$ cat config.mk
export PLATFORM = ihp-sg13g2
export DESIGN_NAME = abc_pattern_sequencer
export DESIGN_NICKNAME = d
export VERILOG_FILES = /design/src/rtl/abc_pattern_sequencer_pkg.sv /design/src/rtl/abc_pattern_sequencer_hold_timer.sv /design/src/rtl/abc_pattern_sequencer.sv
export SDC_FILE = /design/constraint.sdc
export NUM_CORES = 1
export LEC_CHECK = 0
export CAP_MARGIN = 10
export CORE_MARGIN = 20
export CORE_UTILIZATION = 29
export CTS_CLUSTER_SIZE = 7
export DETAILED_ROUTE_END_ITERATION = 6
export DONT_BUFFER_PORTS = 1
export PLACE_DENSITY = 0.46
export SLEW_MARGIN = 25
export SYNTH_ARGS = -nofsm -noshare
export SYNTH_HDL_FRONTEND = slang
export SYNTH_SLANG_ARGS = --single-unit
$ cat constraint.sdc
create_clock -name Clock -period 1.1 [get_ports Clock]
set_input_delay 0.055 -clock Clock [delete_from_list [all_inputs] [get_ports Clock]]
set_output_delay 0.055 -clock Clock [all_outputs]
set_load 0.005 [all_outputs]
$ cat src/rtl/abc_pattern_sequencer_pkg.sv
// Shared definitions for the {a,b,c} pattern sequencer: state encoding,
// pattern count and default hold length.
package abc_pattern_sequencer_pkg;

    typedef enum logic [1:0] {
        IDLE  = 2'd0,
        DRIVE = 2'd1,
        DONE  = 2'd2
    } state_t;

    localparam int NUM_PATTERNS    = 8;
    localparam int DEF_HOLD_CYCLES = 200;

endpackage

$ cat src/rtl/abc_pattern_sequencer_hold_timer.sv
// Hold-window timer: counts down from HOLD_CYCLES-1 and flags the last clock
// of each window (elapsed count HOLD_CYCLES-1) with a one-cycle terminal pulse.
module abc_pattern_sequencer_hold_timer
    import abc_pattern_sequencer_pkg::*;
#(
    parameter int HOLD_CYCLES = DEF_HOLD_CYCLES
) (
    input  logic clk,
    input  logic rst_n,
    input  logic clr,
    input  logic ld,
    input  logic en,
    output logic tc
);

    localparam int CW = (HOLD_CYCLES > 1) ? $clog2(HOLD_CYCLES) : 1;
    localparam logic [CW-1:0] LAST = CW'(HOLD_CYCLES - 1);

    // Remaining clocks in the current window; zero on its last clock.
    logic [CW-1:0] rem;

    assign tc = en && (rem == '0);

    always_ff @(posedge clk) begin
        if (!rst_n || clr || ld) begin
            rem <= LAST;
        end else if (en) begin
            rem <= rem - CW'(1);
        end
    end

endmodule

$ cat src/rtl/abc_pattern_sequencer.sv
// Steps {a,b,c} through 000..111, holds each for HOLD_CYCLES clocks and
// captures the datapath output on the last clock of every hold window.
module abc_pattern_sequencer
    import abc_pattern_sequencer_pkg::*;
#(
    parameter int HOLD_CYCLES = DEF_HOLD_CYCLES,
    parameter int OUT_W       = 2
) (
    input  logic             Clock,
    input  logic             Rst_n,
    input  logic             start,
    input  logic             abort,
    input  logic [OUT_W-1:0] dut_out,
    output logic             a,
    output logic             b,
    output logic             c,
    output logic             busy,
    output logic             done,
    output logic             result_vld,
    output logic [2:0]       result_code,
    output logic [OUT_W-1:0] result_data,
    input  logic [2:0]       rd_addr,
    output logic [OUT_W-1:0] rd_data
);

    state_t           state;
    logic [2:0]       idx;
    logic [2:0]       abc_q;
    logic             win_end;
    logic [OUT_W-1:0] tbl [NUM_PATTERNS];

    // The timer reloads itself on its own terminal pulse, so back-to-back
    // windows need no extra control; it is parked whenever we are not driving.
    abc_pattern_sequencer_hold_timer #(
        .HOLD_CYCLES (HOLD_CYCLES)
    ) u_timer (
        .clk   (Clock),
        .rst_n (Rst_n),
        .clr   (state != DRIVE),
        .ld    (win_end),
        .en    (state == DRIVE),
        .tc    (win_end)
    );

    assign {a, b, c} = abc_q;
    assign rd_data   = tbl[rd_addr];

    always_ff @(posedge Clock) begin
        if (!Rst_n) begin
            state       <= IDLE;
            idx         <= '0;
            abc_q       <= '0;
            busy        <= 1'b0;
            done        <= 1'b0;
            result_vld  <= 1'b0;
            result_code <= '0;
            result_data <= '0;
            for (int i = 0; i < NUM_PATTERNS; i++) begin
                tbl[i] <= '0;
            end
        end else begin
            done       <= 1'b0;
            result_vld <= 1'b0;
            case (state)
                IDLE: begin
                    if (start && !abort) begin
                        state <= DRIVE;
                        idx   <= '0;
                        abc_q <= '0;
                        busy  <= 1'b1;
                    end
                end
                DRIVE: begin
                    // Abort beats a coincident window close: the partial
                    // pattern is never captured.
                    if (abort) begin
                        state <= IDLE;
                        abc_q <= '0;
                        busy  <= 1'b0;
                    end else if (win_end) begin
                        tbl[idx]    <= dut_out;
                        result_code <= idx;
                        result_data <= dut_out;
                        result_vld  <= 1'b1;
                        if (idx == 3'(NUM_PATTERNS - 1)) begin
                            state <= DONE;
                            abc_q <= '0;
                            busy  <= 1'b0;
                            done  <= 1'b1;
                        end else begin
                            idx   <= idx + 3'd1;
                            abc_q <= idx + 3'd1;
                        end
                    end
                end
                DONE: begin
                    state <= IDLE;
                end
                default: begin
                    state <= IDLE;
                end
            endcase
        end
    end

endmodule

=== After elaboration in Yosys (flattened, before gate mapping) ===
Memory sizes are Yosys's and may differ from the RTL's.
Index checks and enable logic that the tools add are counted.

* Bits in registers: 24
* Word-level logic and storage cells: 70
* Memories: 1
* Output and inout port bits: 13
* RAM bits: 16
* Input port bits: 9
* Latch bits: 0
* Bits in read-only memories: 0

* Add/subtract/negate cells: 2
* Magnitude comparators: 0
* Equality and inequality tests: 9
* Bitwise gates (word level): 4
* Shift-type cells: 0
* Reductions and logical operators: 16
* Muxes and demuxes: 29
* Divide/modulo/power cells: 0
* Multipliers: 0

{| class="wikitable"
|+ Memory list
! name !! words !! width !! read ports !! clocked after memory_dff !! write ports !! RTL line !! RTL
|-
| tbl || 8 || 2 || 1 || 0 || 8 || abc_pattern_sequencer.sv:30 || <nowiki>logic [OUT_W-1:0] tbl [NUM_PATTERNS];</nowiki>
|}

{| class="wikitable"
|+ Operators with widths
! operator !! number
|-
| 3-bit 2-to-1 mux || 8
|-
| 1-bit 2-to-1 mux || 12
|-
| 3-bit one-hot mux with 2 select lines || 2
|-
| 2-bit 2-to-1 mux || 5
|-
| 3-bit AND reduction || 3
|-
| 8-bit zero test || 1
|-
| 8-bit by 1-bit subtractor with 8-bit output (second input constant) || 1
|-
| 2-bit != test (second input constant) || 3
|-
| 5-bit AND reduction || 1
|-
| 2-bit by 1-bit != test with 1-bit output (second input constant) || 2
|-
| 1-bit NOT || 4
|-
| 2-bit one-hot mux with 2 select lines || 1
|-
| 4-bit AND reduction || 1
|-
| 4-bit OR reduction || 1
|-
| 3-bit by 1-bit adder with 3-bit output (second input constant) || 1
|-
| 3-bit == test (second input constant) || 1
|-
| 3-bit by 2-bit != test with 1-bit output (second input constant) || 1
|-
| 3-bit != test (second input constant) || 1
|-
| 2-bit by 1-bit == test with 1-bit output (second input constant) || 1
|-
| 1-bit logical AND || 2
|-
| 1-bit zero test || 2
|-
| 2-bit zero test || 1
|-
| 1-bit logical OR || 2
|-
| 1-bit one-hot mux with 2 select lines || 1
|-
| 2 further kinds || 2
|}

=== Depth between registers and ports, before layout ===
Gate-level depths: netlist of run 1.

* Word-level depth: 9
* Gate-level depth with buffers: 6
* Depth with buffers taken out: 4

=== Hierarchy ===
Synthesis of run 1 repeated with hierarchy kept, for this count alone.

* Cells, all modules: 193
* Area total of the unflattened synthesis: 3637.8 sq um

{| class="wikitable"
|+ Modules (own cells, without submodules)
! module !! instances !! area an instance (sq um) !! cells each !! seq. area each (sq um)
|-
| abc_pattern_sequencer || 1 || 2946.5 || 157 || 1567.6
|-
| abc_pattern_sequencer_hold_timer || 1 || 691.3 || 36 || 391.9
|}

=== Worst setup path after synthesis of run 1 ===
OpenSTA, ideal clock, no wires.

* Path kind: reg2reg
* From: reg u_timer.rem[3]
* To: reg abc_q[0]
* Buffers on the path: 0
* Setup slack: 0.022 ns
* Data arrival time: 0.956 ns
* Cell stages (with the launch flop): 5
* Data required time: 0.978 ns
* Cell sequence: dfrbpq_1 nor4_2 nand2_1 a221oi_1 mux2_1

* Cells in the longest elaborated chain, start to end: 4

{| class="wikitable"
|+ RTL lines
! item !! RTL line !! RTL
|-
| start: declaration || abc_pattern_sequencer_hold_timer.sv:20 || <nowiki>logic [CW-1:0] rem;</nowiki>
|-
| start signal: assignment || abc_pattern_sequencer_hold_timer.sv:28 || <nowiki>rem <= rem - CW'(1);</nowiki>
|-
| 8-bit zero test || abc_pattern_sequencer_hold_timer.sv:22 || <nowiki>assign tc = en && (rem == '0);</nowiki>
|-
| 1-bit logical AND || abc_pattern_sequencer_hold_timer.sv:22 ||
|-
| 3-bit by 2-bit != test with 1-bit output (no line) || - ||
|-
| 3-bit AND reduction (no line) || - ||
|-
| end signal: assignment || abc_pattern_sequencer.sv:92 || <nowiki>abc_q <= idx + 3'd1;</nowiki>
|-
| end: declaration || abc_pattern_sequencer.sv:28 || <nowiki>logic [2:0] abc_q;</nowiki>
|}

No other way between the ends.
A chain may end at the register's enable or synchronous reset.

==> impl_metrics.yaml, run 1 <==
synth:
  synthesis.area_sq_um: 3760
  ys_ff_latch: 40
  synthCells: 212
  synth_cell_type_count: 29
  yosysTopAreaCell: "dfrbpq_1"
  synth_top_area_share_pct: 52.1
  ys_warn_count: 1
  synth.area.top_cells: "dfrbpq_1 52%, a21oi_1 5.3%, o21ai_1 4.8%"
  ys.flop_type: "dfrbpq_1"
  syn_area_per_cell_sq_um: 17.7
  seq_area_frac_synth_pct: 52.1
run:
  drv_cap: 0
detailed_routing:
  drt_drc_violations_left: 0
  ant_nets: 0
  routedWlPerCell_microns: 24.1
  finalWirelength_microns: 7240
  drtIter0Drc: 71
  via_per_inst: 5.69
  vias: 1713
  firstDrtPassIters: 4
grt:
  grt_usage_pct: 4.35
  grt_pass1_vias: 1749
  grt_util_metal2_pct: 10.5
  overflow: 0
  antenna_found_initial: 0
  grt_pass1_wl_microns: 11200
  grt_start_max_net_pins: 12
  top_usage_layer: "Metal2"
  use_metal3_pct: 7.28
  grtUsagemetal4_pct: 0
timing:
  drv_fanout: 0
  slew_headroom_pct: 91.5
  setup_viol: 14
  slew_viol_final: 0
  hold_viol: 0
  fin_crit_sh_pct: 105
  rsz0062_at_grt: "yes"
  tightest_slew_ns: 0.212
  hold-worst-slack_ns: 0.0257
  timing.fmax_mhz: 869
  finalCriticalPeriod_ns: 1.15
  finClkSkew_ns: 0.00599
  fin_ws_ns: -0.0509
critical_path:
  crit_end: "tbl[3][0]"
  crit_path_end_kind: "register"
  rr_startpoint: "u_timer.rem[2]"
  reg2reg_slack_ns: -0.05
  r2r.worst_path.cells: 6
  crit_required_ns: 1.21
  critPathLaunchType: "register"
  worstPathArrival_ns: 1.26
  path_max_fanout: 4
  critical_path.startpoint: "u_timer.rem[2]"
  reg2reg_to: "tbl[3][0]"
  slowest_stage: "dfrbpq_2"
  critPathMaxStageDelay_ns: 0.19
  critPathKind: "register to register"
  worstPathCellList: "nor4_2, buf_1, nand4_1, buf_2, or3_1, mux2_1"
die:
  start_util_pct: 30.3
  die-area_sq_um: 23700
  die_w_microns: 154
  die_h_microns: 154
  core_area_sq_um: 12400
  ios: 22
  rows: 29
  tap_cells: 0
final_layout:
  mostFrequentLayoutCell: "tiehi"
  nFillCells: 821
  diodes: 0
  area_growth_syn_to_layout_pct: 23.3
  final_layout_size_suffix_gt1_share_pct: 13.0
  fin_nets: 312
  layout.cells.most_common_list: "40 x tiehi, 37 x dfrbpq_1, 36 x buf_1, 20 x o21ai_1, 19 x a21oi_1"
place:
  dp_slack_ns: -0.0644
  dp_hpwl_microns: 5350
  port_buffers: 0
  gp_congestion: 0.476
clock_tree:
  cts_tree: "done"
  clock_latency_ns: 0.23
  clk_path_buf_depth: 2
  cts.sink_count: 40
  numCtsBuffers: 9
  cts_root_buffer: "buf_4"
  htree_levels: 3
  cts.clk_slew.worst_paths_ns: 0.05
power:
  seq_power_share_pct: 72.7
  p_int_mw: 2.29
  net-switching-power_uw: 387
  p_per_area_nw_per_um2: 578
  swShare_pct: 14.4
  ir_worst_vdd_mv: 3.70
  power_frac_comb_pct: 4.0
  pwr-share-clk_pct: 23.3
  p_leak_nw: 498
outcome:
  violations: "negative setup slack"
  outcome: "finished with violations"
min_path:
  hold_path.class: "input pin to register"
  worstHoldStart: "Rst_n"
  worstHoldPathCells: 2
## Yosys cell counts (3+ instances only)
cell type and instances:
mux4_1 4, dfrbpq_1 40, nand3_1 15, nor4_1 5, nor2_1 9, nor3_1 8
and2_1 12, a21oi_1 22, nand2b_1 3, buf_2 3, nand4_1 7, mux2_1 9
and4_1 3, o21ai_1 20, inv_1 4, nand2_1 18, nand3b_1 3, or3_1 3
buf_1 10
## critical path: cells and delay by family (launching register included)
family | cells | cell delay (ns)
simple gates | 3 | 0.45
buf+inv | 2 | 0.23
flops | 1 | 0.19
mux | 1 | 0.15
## cells by family after synthesis
family	share of synthesized area, %
AO/OA/AOI/OAI	10.5
other	0.193
buffers and inverters	3.23
AND/OR/NAND/NOR	24.0
XOR/XNOR	1.54
flip-flops	52.1
multiplexers	8.40
## state kept, by name (all words and copies together) (netlist names)
name,count
result_vld,1
u_timer.rem,8
done,1
abc_q,3
tbl,16
state,2
result_data,2
idx,3
result_code,3
busy,1
## worst min-delay path by stage
stage | slack [ns] | endpoint
2_1_floorplan | 0.16 | result_data[0]
3_3_place_gp | 0.16 | busy
3_5_place_dp | 0.16 | busy
4_1_cts | 0.009 | tbl[3][1]
5_1_grt | 0.0007 | abc_q[2]
6_report | 0.03 | abc_q[2]
## power groups by stage
stage / sequential, mW / clock [mW] / combinational [mW]
2_1_floorplan: 1.97 / 0 / 0.0686
4_1_cts: 1.95 / 0.652 / 0.0986
5_1_grt: 1.94 / 0.712 / 0.119
6_report: 1.95 / 0.624 / 0.108
3_5_place_dp: 1.97 / 0 / 0.0813
3_3_place_gp: 1.97 / 0 / 0.0816
## per-stage QoR
stage | power [mW] | utilization, % | setup TNS [ns] | std cells | cell area, sq um
floorplan | 2.04 | - | 0 | 251 | 4040
global placement | 2.05 | 34.2 | -0.0187 | 277 | 4250
detailed placement | 2.05 | 34.2 | -0.580 | 277 | 4250
global route | 2.78 | 37.3 | -2.21 | 301 | 4640
finish | 2.68 | 37.3 | -0.287 | 301 | 4640
CTS | 2.70 | 36.2 | -0.0362 | 294 | 4490
## per-layer routing
metal	up-vias	wire (microns)	part of all wire [%]
Metal1	935	-	-
Metal5	-	0	0
Metal2	751	3780	52
Metal4	0	224	3.1
Metal3	27	3240	45
## cell type report
cell class | instances | area [sq um] | share of cell area, %
repair buffers | 54 | 508 | 11.0
clock buffers | 9 | 131 | 2.82
inverters | 4 | 21.8 | 0.470
multi-input cells | 154 | 1720 | 37.1
tie cells | 40 | 290 | 6.26
flip-flops and latches | 40 | 1970 | 42.4
## what timing repair did
action / 4_1_cts / 5_1_grt
cloned: 0 / 0
endpoints found under the setup margin: 19 / 29
pin swaps: 8 / 18
setup buffers: 4 / 5
resized for setup: 5 / 18
endpoints found under the hold margin: 21 / 4
hold buffers: 4 / 2
(Power assumes the default switching activity.)
==> run 2, diff against run 1 <==
--- a/config.mk
+++ b/config.mk
@@ -7,11 +7,11 @@
 export LEC_CHECK = 0
 export CAP_MARGIN = 10
 export CORE_MARGIN = 20
-export CORE_UTILIZATION = 29
+export CORE_UTILIZATION = 25
 export CTS_CLUSTER_SIZE = 7
 export DETAILED_ROUTE_END_ITERATION = 6
 export DONT_BUFFER_PORTS = 1
-export PLACE_DENSITY = 0.46
+export PLACE_DENSITY = 0.41
 export SLEW_MARGIN = 25
 export SYNTH_ARGS = -nofsm -noshare
 export SYNTH_HDL_FRONTEND = slang
==> run 2 against run 1 <==
The run still ends with negative setup slack unresolved. Total power is essentially flat. Cell count fell by 0.66%. Combinational power about the same. Wire length grew 0.58%. Final area grew 0.23%. Clock skew about the same. Worst hold slack got worse by 0.018 ns. Die area rose by 12%. Register-to-register slack better by 0.03 ns. Largest power group unchanged. Critical path depth fell by 1. Setup slack improved by 0.026 ns.
==> impl_metrics.yaml, run 2 (same netlist as run 1, synthesis figures left out) <==
outcome:
  outcome: "finished with violations"
  violations: "negative setup slack"
die:
  start_util_pct: 26.2
  rows: 31
  die_h_microns: 163
  ios: 22
  die-area_sq_um: 26400
  tap_cells: 0
  core_area_sq_um: 14300
  die_w_microns: 163
timing:
  hold-worst-slack_ns: 0.00798
  rsz0062_at_grt: "yes"
  slew_viol_final: 0
  hold_viol: 0
  finClkSkew_ns: 0.00566
  tightest_slew_ns: 0.223
  drv_fanout: 0
  slew_headroom_pct: 91.1
  tns_ns: -0.0693
  setup_viol: 3
  timing.fmax_mhz: 889
  fin_ws_ns: -0.0246
  finalCriticalPeriod_ns: 1.12
  fin_crit_sh_pct: 102
detailed_routing:
  drt_drc_violations_left: 0
  ant_nets: 0
  drtIter0Drc: 72
  routedWlPerCell_microns: 24.4
  via_per_inst: 5.77
  vias: 1724
  firstDrtPassIters: 4
  finalWirelength_microns: 7290
critical_path:
  cp_top_family: "simple AND/OR/NAND/NOR gates"
  critPathMaxStageDelay_ns: 0.22
  path_max_fanout: 6
  slowest_stage: "nor4_2"
  crit_buf_inv: 1
  reg2reg_slack_ns: -0.02
  critPathKind: "register to register"
  worstPathCellList: "nor4_2, nand4_1, buf_4, or3_1, mux2_1"
  worstPathArrival_ns: 1.24
  crit_path_end_kind: "register"
  critPathLaunchType: "register"
  crit_required_ns: 1.22
run:
  drv_cap: 0
grt:
  grt_pass1_vias: 1812
  grt_usage_pct: 4.00
  grt_pass1_wl_microns: 11500
  overflow: 0
  antenna_found_initial: 0
  grt_start_max_net_pins: 13
final_layout:
  largest_register_ffs: 16
  mostFrequentLayoutCell: "tiehi"
  final_cells: 299
  fin_nets: 310
  reg_top3: "tbl x16, u_timer.rem x8"
  regMostFlops: "tbl"
  utilization_pct: 32.4
  finalInstanceArea_sq_um: 4650
  layout.cells.most_common_list: "40 x tiehi, 38 x dfrbpq_1, 31 x buf_1, 20 x o21ai_1, 20 x a21oi_1"
  final_layout_size_suffix_gt1_share_pct: 12.7
  area_growth_syn_to_layout_pct: 23.6
  nFillCells: 962
  diodes: 0
power:
  ir_worst_vdd_mv: 5.41
  seq_power_share_pct: 72.7
  p_per_area_nw_per_um2: 576
  net-switching-power_uw: 383
  p_int_mw: 2.29
  swShare_pct: 14.3
  pwr-share-clk_pct: 23.2
  power.total_mw: 2.68
  power_frac_comb_pct: 4.0
  p_leak_nw: 620
clock_tree:
  cts_root_buffer: "buf_4"
  cts.sink_count: 40
  numCtsBuffers: 9
  clk_path_buf_depth: 2
  cts.clk_slew.worst_paths_ns: 0.04
  htree_levels: 3
  cts_tree: "done"
  clock_latency_ns: 0.24
place:
  dpl_cell_area_sq_um: 4270
  port_buffers: 0
  dp_slack_ns: -0.0133
  placed_cells: 277
  gp_congestion: 0.463
  dp_hpwl_microns: 5470
min_path:
  hold_path.class: "input pin to register"
[run 2: cell count changes in the layout (fill, tap and decap cells not counted), sizes merged]
cell,delta
buf,-2
[run 2: what timing repair did]
item / 4_1_cts / 5_1_grt
pin swaps: 4 / 20
setup buffers: 4 / 5
gates resized for setup: 2 / 18
endpoints found under the hold margin: 21 / 2
hold buffers: 5 / 1
endpoints found under the setup margin: 4 / 27
[run 2: area by class of cell]
type | count | area (sq um) | area share (%)
multi-input combinational | 154 | 1710 | 36.7
sequential | 40 | 1960 | 42.2
clock buffer | 9 | 131 | 2.81
tie | 40 | 290 | 6.25
inverter | 4 | 21.8 | 0.469
timing repair buffer | 52 | 533 | 11.5
[run 2: per-layer routing]
metal | up-vias | global-route usage [%] | routed length [microns]
Metal5 | - | 0 | 0
Metal2 | 758 | 10.0 | 3820
Metal1 | 938 | - | -
Metal4 | 0 | 0 | 165
Metal3 | 28 | 6.39 | 3300
[run 2: worst register-to-register path, stage delays in order, from the launching register on]
cell      delay [ns]
dfrbpq_2        0.19
nor4_2          0.22
nand4_1         0.16
buf_4           0.13
or3_1           0.17
mux2_1          0.14
[run 2: path summary, 6_finish.rpt]
path,end,from,cells past startpoint
max,tbl[3][1],u_timer.rem[2],5
min,idx[1],Rst_n,3
max reg2reg,tbl[3][1],u_timer.rem[2],5
min reg2reg,tbl[6][1],tbl[6][1],2
[run 2: power groups by stage]
stage	sequential, mW	clock, mW	combinational (mW)
final	1.95	0.622	0.108
after global routing	1.95	0.698	0.121
after CTS	1.95	0.644	0.103
after detailed placement	1.97	0	0.0836
after global placement	1.97	0	0.0834
after floorplan	1.97	0	0.0686
==> run 3, diff against run 2 <==
--- a/config.mk
+++ b/config.mk
@@ -12,6 +12,7 @@
 export DETAILED_ROUTE_END_ITERATION = 6
 export DONT_BUFFER_PORTS = 1
 export PLACE_DENSITY = 0.41
+export SKIP_CTS_REPAIR_TIMING = 1
 export SLEW_MARGIN = 25
 export SYNTH_ARGS = -nofsm -noshare
 export SYNTH_HDL_FRONTEND = slang
==> run 3 against run 2 <==
The run still ends with negative setup slack unresolved. Sequential share of layout area increased by 0.97 points. Setup slack improved by 0.016 ns. Clock power decreased by 1%. Combinational power decreased by 5%. Largest cell class unchanged. Core utilization decreased by 0.76 points. First-iteration DRC count decreased by 1.4%. Final area decreased by 2.3%.
==> impl_metrics.yaml, run 3 (same netlist as run 1, synthesis figures left out) <==
outcome:
  outcome: "finished with violations"
  violations: "negative setup slack"
timing:
  slew_viol_final: 0
  slew_headroom_pct: 91.9
  fin_ws_ns: -0.00860
  finClkSkew_ns: 0.00462
  drv_fanout: 0
  timing.fmax_mhz: 902
  tightest_slew_ns: 0.203
  rsz0062_at_grt: "yes"
  hold-worst-slack_ns: 0.00391
  fin_crit_sh_pct: 101
  hold_viol: 0
  setup_viol: 4
  finalCriticalPeriod_ns: 1.11
grt:
  grt_usage_pct: 3.82
  antenna_found_initial: 0
  grt_start_max_net_pins: 15
  grt_pass1_wl_microns: 11000
  grt_pass1_vias: 1759
  overflow: 0
final_layout:
  final_cells: 294
  utilization_pct: 31.6
  final_layout_size_suffix_gt1_share_pct: 9.18
  fin_nets: 305
  largest_register_ffs: 16
  area_growth_syn_to_layout_pct: 20.7
  nFillCells: 964
  regMostFlops: "tbl"
  reg_top3: "tbl x16, u_timer.rem x8"
  diodes: 0
  layout.cells.most_common_list: "40 x tiehi, 39 x dfrbpq_1, 31 x buf_1, 21 x a21oi_1, 20 x o21ai_1"
  mostFrequentLayoutCell: "tiehi"
detailed_routing:
  drtIter0Drc: 71
  routedWlPerCell_microns: 24.4
  firstDrtPassIters: 6
  drt_drc_violations_left: 0
  via_per_inst: 5.79
  finalWirelength_microns: 7170
  ant_nets: 0
  vias: 1703
min_path:
  hold_path.class: "input pin to register"
  worstHoldPathCells: 2
critical_path:
  worstPathArrival_ns: 1.22
  reg2reg_slack_ns: -0.009
  slowest_stage: "nor4_2"
  critPathMaxStageDelay_ns: 0.20
  critPathKind: "register to register"
  critPathLaunchType: "register"
  path_max_fanout: 7
  crit_path_end_kind: "register"
  crit_buf_inv: 1
  r2r.worst_path.cells: 5
  crit_cells: 5
  cp_top_family: "simple AND/OR/NAND/NOR gates"
  crit_required_ns: 1.22
  worstPathCellList: "nor4_2, nand4_1, buf_4, or3_1, mux2_1"
die:
  rows: 31
  die_h_microns: 163
  die_w_microns: 163
  start_util_pct: 26.2
  tap_cells: 0
  core_area_sq_um: 14300
  die-area_sq_um: 26400
  ios: 22
place:
  port_buffers: 0
  placed_cells: 277
  dp_hpwl_microns: 5470
  gp_congestion: 0.463
clock_tree:
  clock_latency_ns: 0.23
  clk_path_buf_depth: 2
  cts_tree: "done"
  htree_levels: 3
  cts_root_buffer: "buf_4"
  cts.sink_count: 40
  numCtsBuffers: 9
  cts.clk_slew.worst_paths_ns: 0.04
run:
  drv_cap: 0
power:
  p_per_area_nw_per_um2: 588
  p_leak_nw: 626
  ir_worst_vdd_mv: 7.49
==> run 3: worst paths after layout <==
path / start / end
max: u_timer.rem[1] / tbl[3][1]
min reg2reg: tbl[4][1] / tbl[4][1]
max reg2reg: u_timer.rem[1] / tbl[3][1]
min: Rst_n / state[0]
==> run 3: area by class of cell <==
| cell class | instances | area, sq um | area share [%] |
|---|---|---|---|
| clock buffers | 9 | 131 | 2.88 |
| inverters | 4 | 21.8 | 0.480 |
| multi-input cells | 154 | 1680 | 37.1 |
| flip-flops and latches | 40 | 1960 | 43.2 |
| tie cells | 40 | 290 | 6.40 |
| repair buffers | 47 | 452 | 9.96 |
==> run 3: metal layers <==
| layer | wire length, microns | GRT usage (%) | vias up |
|---|---|---|---|
| Metal5 | 0 | 0 | - |
| Metal4 | 171 | 0 | 0 |
| Metal3 | 3180 | 6.15 | 23 |
| Metal2 | 3820 | 9.52 | 752 |
| Metal1 | - | - | 928 |
==> run 3: through the flow <==
stage	worst slack [ns]	area (sq um)	setup TNS [ns]	total power, mW
finish	-0.00860	4540	-0.0220	2.67
global route	-0.0857	4540	-1.30	2.76
CTS	-0.0226	4400	-0.0826	2.67
detailed placement	-0.0133	4270	-0.0293	2.05
global placement	0.00878	4270	0	2.05
floorplan	0.0222	4040	0	2.04
==> run 3: where the power goes <==
part | switching [mW] | internal [mW]
registers | 0.00259 | 1.95
logic | 0.0571 | 0.0462
clock network | 0.316 | 0.299
